`src/rtl/bus_arbiter_rr_if.sv`:
```
// Bus arbitration signal bundle: master requests and slave readiness in,
// grants and bus status out.
interface bus_arbiter_rr_if #(
  parameter int NUM_MASTERS = 2,
  parameter int NUM_SLAVES  = 3
);
  localparam int MSEL_W = (NUM_MASTERS > 1) ? $clog2(NUM_MASTERS) : 1;

  logic [NUM_MASTERS-1:0] breq;
  logic [NUM_SLAVES-1:0]  sready;
  logic                   err_clr;
  logic [NUM_MASTERS-1:0] bgrant;
  logic [MSEL_W-1:0]      msel;
  logic                   bus_busy;
  logic                   preempt;
  logic                   timeout_err;

  // arbiter side
  modport master (
    input  breq, sready, err_clr,
    output bgrant, msel, bus_busy, preempt, timeout_err
  );

  // requester / bus side
  modport slave (
    output breq, sready, err_clr,
    input  bgrant, msel, bus_busy, preempt, timeout_err
  );
endinterface

```
`src/rtl/bus_arbiter_rr.sv`:
```
// Round-robin bus arbiter with bounded tenure (preemption) and a watchdog on
// slave readiness after each release.
//
//   state        | meaning
//   S_IDLE       | bus free, no owner
//   S_GRANT      | owner holds bgrant, tenure counted
//   S_WAIT_READY | grant dropped, waiting for all sready (watchdog running)
module bus_arbiter_rr #(
  parameter int NUM_MASTERS   = 2,
  parameter int NUM_SLAVES    = 3,
  parameter int MAX_HOLD      = 16,
  parameter int READY_TIMEOUT = 64
) (
  input  logic              clk,
  input  logic              rstn,
  bus_arbiter_rr_if.master  bif
);
  localparam int MSEL_W = (NUM_MASTERS > 1) ? $clog2(NUM_MASTERS) : 1;
  localparam int HOLD_W = (MAX_HOLD > 0) ? $clog2(MAX_HOLD + 1) : 1;
  localparam int WAIT_W = (READY_TIMEOUT > 1) ? $clog2(READY_TIMEOUT + 1) : 1;

  localparam logic [HOLD_W-1:0] HOLD_MAX  = HOLD_W'(MAX_HOLD);
  localparam logic [HOLD_W-1:0] HOLD_LAST = HOLD_W'((MAX_HOLD > 0) ? MAX_HOLD - 1 : 0);
  localparam logic [WAIT_W-1:0] WAIT_LAST = WAIT_W'(READY_TIMEOUT - 1);

  typedef enum logic [1:0] {
    S_IDLE       = 2'd0,
    S_GRANT      = 2'd1,
    S_WAIT_READY = 2'd2
  } state_t;

  state_t                 r_state;
  state_t                 w_state_nxt;
  logic [MSEL_W-1:0]      r_owner;
  logic [MSEL_W-1:0]      r_last;
  logic [HOLD_W-1:0]      r_hold;
  logic [WAIT_W-1:0]      r_wait;
  logic                   r_preempt;
  logic                   r_timeout_err;

  logic [MSEL_W-1:0]      w_win;
  logic                   w_found;
  logic [NUM_MASTERS-1:0] w_owner_mask;
  logic                   w_others;
  logic                   w_all_ready;
  logic                   w_hold_hit;
  logic                   w_arb_load;
  logic                   w_preempt_nxt;
  logic                   w_timeout_set;

  assign w_owner_mask = NUM_MASTERS'(1) << r_owner;
  assign w_others     = |(bif.breq & ~w_owner_mask);
  assign w_all_ready  = &bif.sready;
  // >= so a requester arriving after the counter saturates still preempts
  assign w_hold_hit   = (MAX_HOLD != 0) && (r_hold >= HOLD_LAST);

  always_comb begin
    w_win   = '0;
    w_found = 1'b0;
    for (int k = 1; k <= NUM_MASTERS; k++) begin
      if (!w_found && bif.breq[(int'(r_last) + k) % NUM_MASTERS]) begin
        w_found = 1'b1;
        w_win   = MSEL_W'((int'(r_last) + k) % NUM_MASTERS);
      end
    end
  end

  always_comb begin
    w_state_nxt   = r_state;
    w_arb_load    = 1'b0;
    w_preempt_nxt = 1'b0;
    w_timeout_set = 1'b0;
    case (r_state)
      S_IDLE: begin
        if (w_found) begin
          w_arb_load  = 1'b1;
          w_state_nxt = S_GRANT;
        end
      end
      S_GRANT: begin
        if (!bif.breq[r_owner]) begin
          w_state_nxt = S_WAIT_READY;
        end else if (w_hold_hit && w_others) begin
          w_state_nxt   = S_WAIT_READY;
          w_preempt_nxt = 1'b1;
        end
      end
      S_WAIT_READY: begin
        if (w_all_ready) begin
          if (w_found) begin
            w_arb_load  = 1'b1;
            w_state_nxt = S_GRANT;
          end else begin
            w_state_nxt = S_IDLE;
          end
        end else if (r_wait == WAIT_LAST) begin
          w_timeout_set = 1'b1;
          w_state_nxt   = S_IDLE;
        end
      end
      default: w_state_nxt = S_IDLE;
    endcase
  end

  always_ff @(posedge clk or negedge rstn) begin
    if (!rstn) begin
      r_state       <= S_IDLE;
      r_owner       <= '0;
      r_last        <= MSEL_W'(NUM_MASTERS - 1);
      r_hold        <= '0;
      r_wait        <= '0;
      r_preempt     <= 1'b0;
      r_timeout_err <= 1'b0;
    end else begin
      r_state   <= w_state_nxt;
      r_preempt <= w_preempt_nxt;
      if (w_arb_load) begin
        r_owner <= w_win;
        r_last  <= w_win;
      end
      if (r_state == S_GRANT && w_state_nxt == S_GRANT) begin
        if (r_hold != HOLD_MAX) r_hold <= r_hold + 1'b1;
      end else begin
        r_hold <= '0;
      end
      if (r_state == S_WAIT_READY && w_state_nxt == S_WAIT_READY) begin
        r_wait <= r_wait + 1'b1;
      end else begin
        r_wait <= '0;
      end
      if (w_timeout_set) begin
        r_timeout_err <= 1'b1;
      end else if (bif.err_clr) begin
        r_timeout_err <= 1'b0;
      end
    end
  end

  assign bif.bgrant      = (r_state == S_GRANT) ? w_owner_mask : '0;
  assign bif.msel        = r_owner;
  assign bif.bus_busy    = (r_state != S_IDLE);
  assign bif.preempt     = r_preempt;
  assign bif.timeout_err = r_timeout_err;

endmodule

```
`src/flat_wrapper.sv`:
```
// flat-port wrapper written by rule: the top's interface ports become plain ports
module bus_arbiter_rr_flat 
#(
  parameter int NUM_MASTERS   = 2,
  parameter int NUM_SLAVES    = 3,
  parameter int MAX_HOLD      = 16,
  parameter int READY_TIMEOUT = 64
)
  (clk, rstn, bif_breq, bif_sready, bif_err_clr, bif_bgrant, bif_msel, bif_bus_busy, bif_preempt, bif_timeout_err);
  bus_arbiter_rr_if #(.NUM_MASTERS(NUM_MASTERS), .NUM_SLAVES(NUM_SLAVES)) bif_i ();
  input  logic clk;
  input  logic rstn;
  input wire logic [$bits(bif_i.breq)-1:0] bif_breq;
  input wire logic [$bits(bif_i.sready)-1:0] bif_sready;
  input wire logic [$bits(bif_i.err_clr)-1:0] bif_err_clr;
  output wire logic [$bits(bif_i.bgrant)-1:0] bif_bgrant;
  output wire logic [$bits(bif_i.msel)-1:0] bif_msel;
  output wire logic [$bits(bif_i.bus_busy)-1:0] bif_bus_busy;
  output wire logic [$bits(bif_i.preempt)-1:0] bif_preempt;
  output wire logic [$bits(bif_i.timeout_err)-1:0] bif_timeout_err;
  assign bif_i.breq = bif_breq;
  assign bif_i.sready = bif_sready;
  assign bif_i.err_clr = bif_err_clr;
  assign bif_bgrant = bif_i.bgrant;
  assign bif_msel = bif_i.msel;
  assign bif_bus_busy = bif_i.bus_busy;
  assign bif_preempt = bif_i.preempt;
  assign bif_timeout_err = bif_i.timeout_err;
  bus_arbiter_rr #(.NUM_MASTERS(NUM_MASTERS), .NUM_SLAVES(NUM_SLAVES), .MAX_HOLD(MAX_HOLD), .READY_TIMEOUT(READY_TIMEOUT)) u_core (.clk(clk), .rstn(rstn), .bif(bif_i));
endmodule
```
`config.mk`:
```
export PLATFORM = asap7
export DESIGN_NAME = bus_arbiter_rr_flat
export DESIGN_NICKNAME = d
export VERILOG_FILES = /design/src/rtl/bus_arbiter_rr_if.sv /design/src/rtl/bus_arbiter_rr.sv /design/src/flat_wrapper.sv
export SDC_FILE = /design/constraint.sdc
export NUM_CORES = 1
export LEC_CHECK = 0
export ABC_AREA = 1
export BUFFER_PORTS_ARGS = -buffer_cell BUFx4_ASAP7_75t_R
export CORE_MARGIN = 1.2
export CORE_UTILIZATION = 25
export CORNER = TC
export DETAILED_ROUTE_END_ITERATION = 16
export PLACE_DENSITY_LB_ADDON = 0.2
export SETUP_SLACK_MARGIN = 40.0
export SYNTH_ARGS = -nofsm -noshare
export SYNTH_HDL_FRONTEND = slang
export SYNTH_SLANG_ARGS = --single-unit
```
`constraint.sdc`:
```
# times in ps, capacitances in fF
create_clock -name clk -period 330 [get_ports clk]
set_input_delay 99 -clock clk [delete_from_list [all_inputs] [get_ports clk]]
set_output_delay 99 -clock clk [all_outputs]
set_load 0.5 [all_outputs]
```
==> out/summary.md, run 1 <==
The smallest hold slack was 52.4 ps. TritonCTS built the clock tree. At the later pin of the worst-skew pair, clock insertion delay measures 46 ps. Buffer type at the clock tree root: BUFx2_ASAP7_75t_R. The measured slew at the worst slew-check pin was 78.8 ps.

The run gives 28 as the number of placement rows. The delay of the slowest cell on the worst path is 70 ps. The number of DRC violations after detailed routing is 0.

The count of hold buffers inserted by post-cts repair is 0. Entering global routing, the biggest net connects 19 pins. The count of nets left with antenna violations once routing finished came out at 0.

For the total routed wirelength, the log shows 240 µm. At the worst endpoint, the required time is 231 ps. The post-route netlist has 34.3% of its cells at a drive strength greater than 1. The average size of a mapped cell is 0.155 µm², and the die height is 10.2 µm. Setup repair after global routing could not meet its margin everywhere.

Port buffering added 13 buffers. The power density over the cells works out to 11,100 nW/µm². In the layout the commonest cells are 18 x DFFASRHQNx1_ASAP7_75t_R, 18 x TIEHIx1_ASAP7_75t_R, 12 x NOR2x1_ASAP7_75t_R. The worst setup path is of the register to output pin kind. The final-stage net count came out at 146. The tools report the number of hold violations in the final report as 0.

The synthesis-to-layout area growth was 30.3%; the first-pass GRT wire length was 417 µm. The number of buffers added by the clock tree synthesis step was 3. The minimum period implied by the final worst setup slack works out to 281 ps.

For this configuration, the core starts out at a cell density of 26.0%. The signal on the critical path passes through INVx2, AND3x1, BUFx4. 0 antenna diodes ended up in the layout. For the violation count after the first detailed-routing iteration, the log shows 16. The number of pins exceeding their max-slew limit in the final report is 0.

Of the available clock period, the critical path in the final layout requires 85.3%. Pin placement for this block handled 14 I/O pins. The first TritonRoute pass finished after 2 iterations. Synthesis produced a netlist whose cell count is 98. The clock passes through at most 2 buffers.

The core outline area was 58.4 µm². The count of H-tree levels built during CTS was 1. For the accumulated negative setup slack, the log shows 0 ps. The cell leakage power came out at 0.0124 µW.

After synthesis, the netlist uses 23 different library cells. STA classifies the critical path startpoint as a register. Together, buffers and inverters on the worst path number 2.

In this run the worst path has a maximum fanout of 3. The full die area came out at 104 µm². Max-cap violations in this run came to 0. The final route contains 909 vias.

The share of the Yosys chip area taken by registers is 45.0%. For the worst setup path, the data arrival time is 182 ps. Counting flops and latches in the post-synthesis netlist gives 18.

The peak clock frequency supported by timing came out at 3550 MHz. In the global route stage, overall resource usage came out at 3.27%. The summed instance area of the synthesized netlist is 15.2 µm².

The cell family contributing the most delay on the critical path is flip-flops. For the routability congestion estimate from global placement, the log shows 0.524. STA classifies the critical path endpoint as an output pin.

Setup violations remaining at the end of the flow were counted as 0. Average via count per standard cell: 4.71. The run gives 1 as the Yosys warning count.

Detailed placer's ending HPWL: 182 µm. The flow ran to the end, and the final reports show no timing, DRC or antenna violations. The remaining max-slew budget at the tightest pin was 75.4%; the sum of overflow across all layers after global routing was 0.

The clock drives 18 sinks. The worst hold-check path type is input port to async pin. The routed length per placed instance is 1.24 µm. The floorplan step set the die width to 10.2 µm. The clock skew came out at 4.14 ps.

The standard cell with the maximum stage delay on the critical path is DFFASRHQNx1_ASAP7_75t_R. After clock tree synthesis, the clock-pin slew on the worst setup and hold paths is 34 ps. IR analysis of the VDD net gives a maximum drop of 0.00235 V.

The run gives 906 as the number of global-route vias before repair.
## report_power, final
group          switching, µW  leakage (µW)  internal [µW]  total (µW)
clock                   21.3      0.000443           19.5        40.8
combinational           53.7       0.00931           53.3         107
sequential              13.1       0.00266           58.2        71.4
total                   88.1        0.0124            131         219
## registers in the layout, indices dropped and copies added, names as in the netlist
signal / cells
u_core.bif.timeout_err: 1
u_core.r_wait: 7
u_core.r_state: 2
u_core.bif.msel: 1
u_core.bif.preempt: 1
u_core.r_last: 1
u_core.r_hold: 5
## synth_stat cells
cell type,count,share of area (%)
DFFASRHQNx1_ASAP7_75t_R,18,45
NOR2x1_ASAP7_75t_R,12,6.9
INVx1_ASAP7_75t_R,11,3.2
NAND2x1_ASAP7_75t_R,9,5.2
AND3x1_ASAP7_75t_R,6,3.5
NOR3x1_ASAP7_75t_R,5,5.3
OAI21x1_ASAP7_75t_R,5,3.8
NOR2x2_ASAP7_75t_R,4,3.8
XNOR2x2_ASAP7_75t_R,4,4.2
OR2x2_ASAP7_75t_R,3,1.7
XOR2x2_ASAP7_75t_R,3,3.2
AND2x2_ASAP7_75t_R,2,1.2
AO21x1_ASAP7_75t_R,2,1.2
AOI21x1_ASAP7_75t_R,2,1.5
INVx2_ASAP7_75t_R,2,0.77
NAND3x1_ASAP7_75t_R,2,2.1
OR3x1_ASAP7_75t_R,2,1.2
AND2x4_ASAP7_75t_R,1,0.96
AO31x2_ASAP7_75t_R,1,1.5
NAND2x2_ASAP7_75t_R,1,0.96
NOR3x2_ASAP7_75t_R,1,1.9
OA21x2_ASAP7_75t_R,1,0.67
TIEHIx1_ASAP7_75t_R,1,0.29
## per-stage QoR
stage	utilization [%]	instance area, µm²	worst slack, ps	total power, µW	std cells
after global routing	33.9	19.8	39.8	230	193
after detailed placement	32.5	19.0	74.6	168	185
final	33.9	19.8	48.5	219	193
after global placement	32.5	19.0	75.9	168	185
after CTS	33.5	19.6	41.9	215	191
after floorplan	-	15.9	97.1	143	115
## path summary, 6_finish.rpt
path	depth (start not counted)	endpoint	startpoint	slack (ps)
min reg2reg	2	u_core.bif.timeout_err$_DFFE_PN0P_	u_core.bif.timeout_err$_DFFE_PN0P_	69
max	3	bif_bgrant[1]	u_core.bif.msel$_DFFE_PN0P_	49
min in group clk	2	u_core.bif.timeout_err$_DFFE_PN0P_	u_core.bif.timeout_err$_DFFE_PN0P_	69
max reg2reg	7	u_core.r_hold[4]$_DFFE_PN0P_	u_core.bif.msel$_DFFE_PN0P_	96
min	1	u_core.r_wait[3]$_DFF_PN0_	rstn	52
max in group asynchronous	1	u_core.r_last$_DFFE_PN1P_	rstn	241
## cells by family after synthesis
| family | count (synthesis) | synth area share [%] |
|---|---|---|
| AOI/OAI and AO/OA | 11 | 8.74 |
| xor gates and xnor gates | 7 | 7.40 |
| DFF | 18 | 45.0 |
| other | 1 | 0.288 |
| and+or+nand+nor | 48 | 34.7 |
| buffers and inverters | 13 | 3.94 |
## repair_timing
action,CTS,global route
resized for setup,1,3
setup buffers,2,2
setup endpoints to repair,2,3
## cell type report
type / count / area, µm²
tap: 56 / 1.63
inverter: 13 / 0.627
timing repair buffer: 18 / 1.79
sequential: 18 / 6.82
clock buffer: 4 / 0.394
fill: 292 / 38.6
tie: 18 / 0.787
multi-input combinational: 66 / 7.71
## per-layer routing
layer	up-vias	GRT usage, %	wire [µm]
M1	366	-	-
M2	504	6.81	96
M3	30	6.55	118
M4	9	1.64	16
M5	0	0.916	9
M6	0	0	0
M7	-	0	0
(Power assumes the default switching activity.)
==> inputs of run 2 (changes only) <==
CORE_UTILIZATION = 30   (was 25)
SKIP_CTS_REPAIR_TIMING = 1   (was default)
==> run 2 against run 1 <==
Compared with the run above:
- clock power is essentially flat
- clock skew grew 0.33 ps
- utilization grew 7.1 points
- maximum frequency shrank 2.9%
- non-clock buffer count shrank 2
- critical path depth is the same
- cell count shrank 4.1%
- die area shrank 13%
- register-to-register slack gained 16 ps
- sequential cell count is the same
- power shrank 2.9%
- largest power group unchanged
- highest routed layer unchanged
==> out/summary.md, run 2 (same netlist as run 1, synthesis figures left out) <==
The run finished with clean final reports. For the number of DRC violations after detailed routing, the log shows 0. The tools report the critical path launch point type as a register. The flip-flop count of the largest register, all copies and words added works out to 7. For this block, the initial DRC count from the detailed router was 6.

First-pass GRT wire length: 389 µm. The post-route worst setup slack was 40.2 ps; the pre-CTS setup slack was 67.6 ps. Power spread over the standard cell area amounts to 11,000 nW/µm². The run gives 869 as the number of global-route vias before repair. The worst hold path belongs to the class input port to async pin.

Cells with a size suffix above 1 make up 32.6% of the layout. Internal power summed over all cells: 127 µW. CTS placed an instance of BUFx2_ASAP7_75t_R at the clock tree root. For this run, the total global-route usage over all layers was measured as 3.38%.

The count of H-tree levels built during CTS is 1, and the count of filler cells inserted in the layout is 246. On the critical path, the stage with the largest delay is an instance of DFFASRHQNx1_ASAP7_75t_R. In the final layout, the multi-input gates occupy 7.71 µm².

The worst path needs 290 ps of the cycle, external delays included. For this design the top-level I/O count stands at 14. The final-stage net count is 144, and the die height is 9.51 µm. The critical path goes through INVx2, AND3x1, BUFx4f. TritonCTS created 3 clock buffers.

The largest registers in the layout are u_core.r_wait x7, u_core.r_hold x5, u_core.r_state x2. Clock sink count: 18. Detailed routing inserted a total of 894 vias. The congestion estimate from routability-driven global placement came to 0.508. The total iterations of the first detailed-routing run is 2, and the antenna violation net count after detailed routing is 0. For the final routed database, the setup TNS stands at 0 ps. After clock tree synthesis, the clock-pin slew on the worst setup and hold paths is 34 ps.

The library cells used most frequently in the layout, excluding fill and tap cells, are 18 x DFFASRHQNx1_ASAP7_75t_R, 18 x TIEHIx1_ASAP7_75t_R, 12 x NOR2x1_ASAP7_75t_R. The register with the most flip-flops in the final layout is u_core.r_wait. The analysis attributes to net switching a power of 86.1 µW. The setup path with the least slack is of type register to output pin. IR analysis of the VDD net gives a maximum drop of 0.00212 V.

TritonCTS built the clock tree. The share of power burned in registers is 34.2%, and the maximum fanout along the worst path is 4. The post-route fraction of the period consumed by the critical path is 87.8%, and the core outline area is 47.4 µm². The initial utilization of the core area, before any placement, comes to 32.0%. In this run the horizontal extent of the chip is 9.51 µm. In this design, the stage delay of the slowest critical-path cell is 80 ps. The net switching share of the total power was 40.5%; the number of hold violations in the final report was 0. For this run, the top clock speed supported by timing is 3450 MHz.

Buffers placed on the I/O ports in this run total 13. Relative to the synthesized area, the layout overhead comes to 27.9%. Setup violations remaining at the end of the flow were counted as 0.

The tools report the number of pins exceeding their max-slew limit in the final report as 0. Clock skew: 4.47 ps. Setup repair after global routing could not meet its margin everywhere. The HPWL after detailed placement is 170 µm.

The data arrival time at the worst-slack endpoint is 191 ps. After global routing the overflow that remains totals 0. Dividing the detail-routed via count by the number of cells gives 4.83.

Routed length per placed instance: 1.22 µm. The antenna diode count came out at 0. The number of maximum-capacitance violations was 0; the share of total power in the clock network was 19.2%. In this run, the combinational gates consume 46.6% of the power.

The analysis attributes to cell leakage a power of 0.0122 µW. The full die area is 90.5 µm², and the register cell area after layout is 6.82 µm². Data on the critical path is required at its endpoint by 231 ps. Clock latency on the worst-skew pair, taken at its later pin, is 46 ps. The measured slew at the worst slew-check pin was 79.8 ps. The setup slack of the worst register-to-register path was 112 ps; the maximum number of pins on one net before global-route repair was 19. For the maximum number of buffers from clock root to sink, the log shows 2. STA classifies the critical path endpoint as an output pin. The total routed wirelength came out at 226 µm. Measured against its own limit, the worst slew margin works out to 75.1%.

The initialized floorplan defines 25 standard-cell rows.
==> run 2: metrics by stage <==
step	utilization [%]	cells	cell area (µm²)	hold slack, ps	power (µW)
5_1_grt	41.0	185	19.4	50.5	223
4_1_cts	40.3	182	19.1	52.1	206
6_report	41.0	185	19.4	51.0	213
2_1_floorplan	-	115	15.9	68.0	143
3_5_place_dp	39.5	178	18.7	70.1	166
3_3_place_gp	39.5	178	18.7	70.1	165
==> run 2: worst paths after layout <==
kind	endpoint	from	cells after the start
max	bif_bgrant[0]	u_core.r_state[0]$_DFF_PN0_	3
min	u_core.r_wait[3]$_DFF_PN0_	rstn	1
max reg2reg	u_core.r_hold[3]$_DFFE_PN0P_	u_core.bif.msel$_DFFE_PN0P_	6
min reg2reg	u_core.bif.timeout_err$_DFFE_PN0P_	u_core.bif.timeout_err$_DFFE_PN0P_	2
max in group asynchronous	u_core.r_last$_DFFE_PN1P_	rstn	1
min in group clk	u_core.bif.timeout_err$_DFFE_PN0P_	u_core.bif.timeout_err$_DFFE_PN0P_	2
==> run 2: area by class of cell <==
class | count | area share (%)
inverters | 13 | 3.16
multi-input cells | 66 | 39.7
flip-flops and latches | 18 | 35.2
well taps | 50 | 7.51
tie cells | 18 | 4.06
repair buffers | 16 | 8.34
clock buffers | 4 | 2.03
==> run 2: per-layer routing <==
layer	global-route usage (%)	routed length [µm]
M2	7.18	91
M3	6.90	115
M4	1.78	13
M5	0.522	6
M6	0	0
M7	0	0
==> run 2: power groups by stage <==
stage / Clock (µW) / Combinational, µW / Sequential (µW)
after floorplan: 0 / 67.7 / 75.2
after global placement: 0 / 88.3 / 76.9
after detailed placement: 0 / 88.5 / 77.2
after CTS: 41.7 / 88.7 / 75.8
after global routing: 43.8 / 105 / 74.0
final: 40.8 / 99.3 / 72.8
==> run 2: worst max-delay path, delay by kind of cell (launching register included) <==
kind | cells | cell delay (ps)
and+or+nand+nor | 1 | 29
buffers and inverters | 2 | 36
DFF | 1 | 80
==> inputs of run 3 (changes only) <==
ABC_AREA = default   (was 1)
==> run 3 against run 2 <==
Compared with the run above:
- synthesized cell count is 14% lower
- design area shrank 15%
- register-to-register slack got worse by 35 ps
- worst hold slack better by 3.2 ps
- utilization grew 0.22 points
- count of clock-buffer cells in the layout is the same
- power decreased by 12%
- global-route usage rose by 0.23 points
- clock power fell by 4%
- first-iteration DRC count increased to 4.5 times the previous value
- critical path depth stayed put
- clock skew shrank 0.95 ps
- largest cell class is now registers
- largest power group unchanged
==> out/summary.md, run 3 <==
The flow ran to the end, and the final reports show no timing, DRC or antenna violations. The run gives 0 as the number of pins exceeding their max-slew limit in the final report. For this design the top-level I/O count stands at 14. Clock sink count: 18.

The worst setup path is captured at an output pin. The critical path goes through INVx2, AND3x1, BUFx4f. Static timing analysis puts the maximum clock frequency at 3520 MHz. The congestion estimate from routability-driven global placement came to 0.497. Flip-flop cell with the highest count after synthesis: DFFASRHQNx1_ASAP7_75t_R. The number of clock buffers added by TritonCTS is 3. The core region is 39.9 µm². Summed over all layers, the global routing overflow is 0. The largest registers in the layout are u_core.r_wait x7, u_core.r_hold x5, u_core.r_state x2. The die covers 79.4 µm². In the post-synthesis netlist, the biggest area contributors are DFFASRHQNx1_ASAP7_75t_R 54%, AND3x1_ASAP7_75t_R 5.5%, AND4x1_ASAP7_75t_R 4.8%. Wires add up to 209 µm. In this run the tightest slew margin relative to its limit is 83.0%. The standard cell with the maximum stage delay on the critical path was DFFASRHQNx1_ASAP7_75t_R. The worst setup path is launched from a register. The tree is rooted in a BUFx2_ASAP7_75t_R.

For the final routed database, the setup TNS stands at 0 ps. The required arrival time at the worst endpoint was 231 ps; the async set-or-reset flop fraction in the synthesized netlist was 100%. The maximum vdd ir drop was 0.00219 V.

Counting flops per register, the top entry is u_core.r_wait. The antenna violation net count after detailed routing is 0. Sorting the synthesized cells by how often they occur yields 18 x DFFASRHQNx1_ASAP7_75t_R, 11 x INVx1_ASAP7_75t_R, 8 x AND3x1_ASAP7_75t_R. Setup violations remaining at the end of the flow were counted as 0. The clock reaches the later pin of the worst-skew pair after 45 ps. In this run, synthesis produced a sequential element count of 18. The clock skew was 3.52 ps; the violation count after the first detailed-routing iteration was 27.

The maximum number of pins on one net before global-route repair is 19, and the area share of the largest cell type after synthesis is 53.7%. The register with the most flip-flops in the layout has 7 of them. The synthesis-to-layout area growth is 29.2%. In the routed layout, each cell is associated on average with a via count of 5.26.

The tool flagged a number of max-cap violations equal to 0. The core occupancy in the finished layout is 41.2%, and the share of post-route cells with drive strength above 1 is 27.4%. The count of buffers inserted at the top-level ports was 13; the count of H-tree levels built during CTS was 1.

The tools report the Yosys warning count as 1. Setup repair after global routing could not meet its margin everywhere. Global routing used 3.61% of the available tracks.

The logs give 821 for the number of global-route vias before repair and 0 for the number of hold violations in the final report. The analysis attributes to cell leakage a power of 0.0103 µW. The measured slew at the worst slew-check pin is 54.5 ps, and the maximum fanout along the worst path is 4. Power spread over the standard cell area amounts to 11,400 nW/µm². The tools report the number of placement rows as 23. The summed instance area of the synthesized netlist is 12.7 µm². The average size of a mapped cell is 0.151 µm², and the clock transition at the registers of the reported paths is 31 ps. Dividing the detail-routed wire length by the instance count gives 1.28 µm. The delay of the slowest cell on the worst path works out to 75 ps. The die is 8.91 µm wide.

The type of the worst setup path was register to output pin. The run gives 0 as the antenna diode count. The worst hold path belongs to the class input port to async pin. The first global-routing pass estimated 357 µm of wire. The gate count of the mapped netlist came out at 84. Counting I/O delays and the setup requirement, the final critical path takes 284 ps.

TritonCTS built the clock tree. The post-route fraction of the period consumed by the critical path is 86.1%. The library cells used most frequently in the layout, excluding fill and tap cells, are 18 x DFFASRHQNx1_ASAP7_75t_R, 18 x TIEHIx1_ASAP7_75t_R, 11 x BUFx4_ASAP7_75t_R. The longest clock path from root to sink contains 2 buffers. The die height is 8.91 µm. The total iterations of the first detailed-routing run came out at 2.

Once detailed placement completed, the half-perimeter wirelength came to 161 µm. For the worst setup path, the data arrival time is 185 ps. The leading cell type by number of instances after synthesis was DFFASRHQNx1_ASAP7_75t_R. The via total after detailed routing was 857. Most area-hungry cell type in the Yosys netlist: DFFASRHQNx1_ASAP7_75t_R. The effective utilization at floorplan came out at 31.9%. The number of DRC violations after detailed routing was 0.

The number of distinct library cells after synthesis is 22. The sequential-to-total area share from yosys stat came out at 53.7%. The net count of the finished layout is 126.
-- run 3: changes by cell type after synthesis, moves of 2 or more --
cell	change
INVx2_ASAP7_75t_R	-2
NOR3x1_ASAP7_75t_R	-5
AND3x1_ASAP7_75t_R	+2
XNOR2x2_ASAP7_75t_R	-4
AND2x2_ASAP7_75t_R	+2
OAI21x1_ASAP7_75t_R	-2
AND4x1_ASAP7_75t_R	+6
OR3x1_ASAP7_75t_R	+2
AO21x1_ASAP7_75t_R	+3
NAND3x1_ASAP7_75t_R	-2
NOR2x2_ASAP7_75t_R	-4
NAND2x1_ASAP7_75t_R	-2
NOR2x1_ASAP7_75t_R	-11
-- run 3: final timing paths --
path,start,end,slack (ps),depth (start not counted)
max in group asynchronous,rstn,u_core.r_last$_DFFE_PN1P_,241,1
min,rstn,u_core.bif.timeout_err$_DFFE_PN0P_,54,1
min in group clk,u_core.bif.timeout_err$_DFFE_PN0P_,u_core.bif.timeout_err$_DFFE_PN0P_,55,1
max,u_core.r_state[0]$_DFF_PN0_,bif_bgrant[0],46,3
max reg2reg,u_core.r_hold[0]$_DFFE_PN0P_,u_core.r_state[1]$_DFF_PN0_,77,4
min reg2reg,u_core.bif.timeout_err$_DFFE_PN0P_,u_core.bif.timeout_err$_DFFE_PN0P_,55,1
-- run 3: area by class of cell --
| type | instances | area, µm² |
|---|---|---|
| clock buffers | 4 | 0.394 |
| fillers | 199 | 23.5 |
| inverters | 11 | 0.510 |
| multi-input cells | 53 | 5.22 |
| flip-flops and latches | 18 | 6.82 |
| well taps | 46 | 1.34 |
| tie cells | 18 | 0.787 |
| repair buffers | 13 | 1.36 |
-- run 3: stage by stage --
step | instance area, µm² | total power (µW) | hold WS, ps | instances | setup WS (ps)
2_1_floorplan | 13.5 | 130 | 53.7 | 101 | 93.6
3_3_place_gp | 16.0 | 148 | 56.7 | 159 | 66.6
3_5_place_dp | 16.0 | 149 | 57.1 | 159 | 63.5
4_1_cts | 16.4 | 188 | 53.1 | 163 | 36.5
5_1_grt | 16.4 | 197 | 50.5 | 163 | 38.3
6_report | 16.4 | 188 | 54.2 | 163 | 46.0
-- run 3: power breakdown --
part           leakage (µW)  total [µW]  internal, µW  switching [µW]
registers           0.00267        72.3          58.8            13.5
clock network      0.000443        39.1          19.5            19.6
logic               0.00720        76.2          41.7            34.5
total                0.0103         188           120            67.7
-- run 3: metal layers --
| metal | routed length (µm) | GRT usage (%) | part of all wire (%) |
|---|---|---|---|
| M2 | 88 | 7.83 | 42 |
| M3 | 101 | 6.80 | 48 |
| M4 | 12 | 1.67 | 5.7 |
| M5 | 7 | 1.41 | 3.3 |
| M6 | 0 | 0 | 0 |
| M7 | 0 | 0 | 0 |
-- run 3: cell families (layout without fill, tap and decap cells) --
group	after synthesis	in the layout	synth area share, %
buffers and inverters	12	28	4.93
and+or+nand+nor	35	35	25.1
xor gates and xnor gates	2	2	2.52
other	1	18	0.344
AOI/OAI and AO/OA	16	16	13.4
DFF	18	18	53.7
-- run 3: worst max-delay path: cells and delay by family, from the launching register on --
| kind | cells | cell delay, ps |
|---|---|---|
| buf+inv | 2 | 36 |
| flops | 1 | 75 |
| simple gates | 1 | 28 |
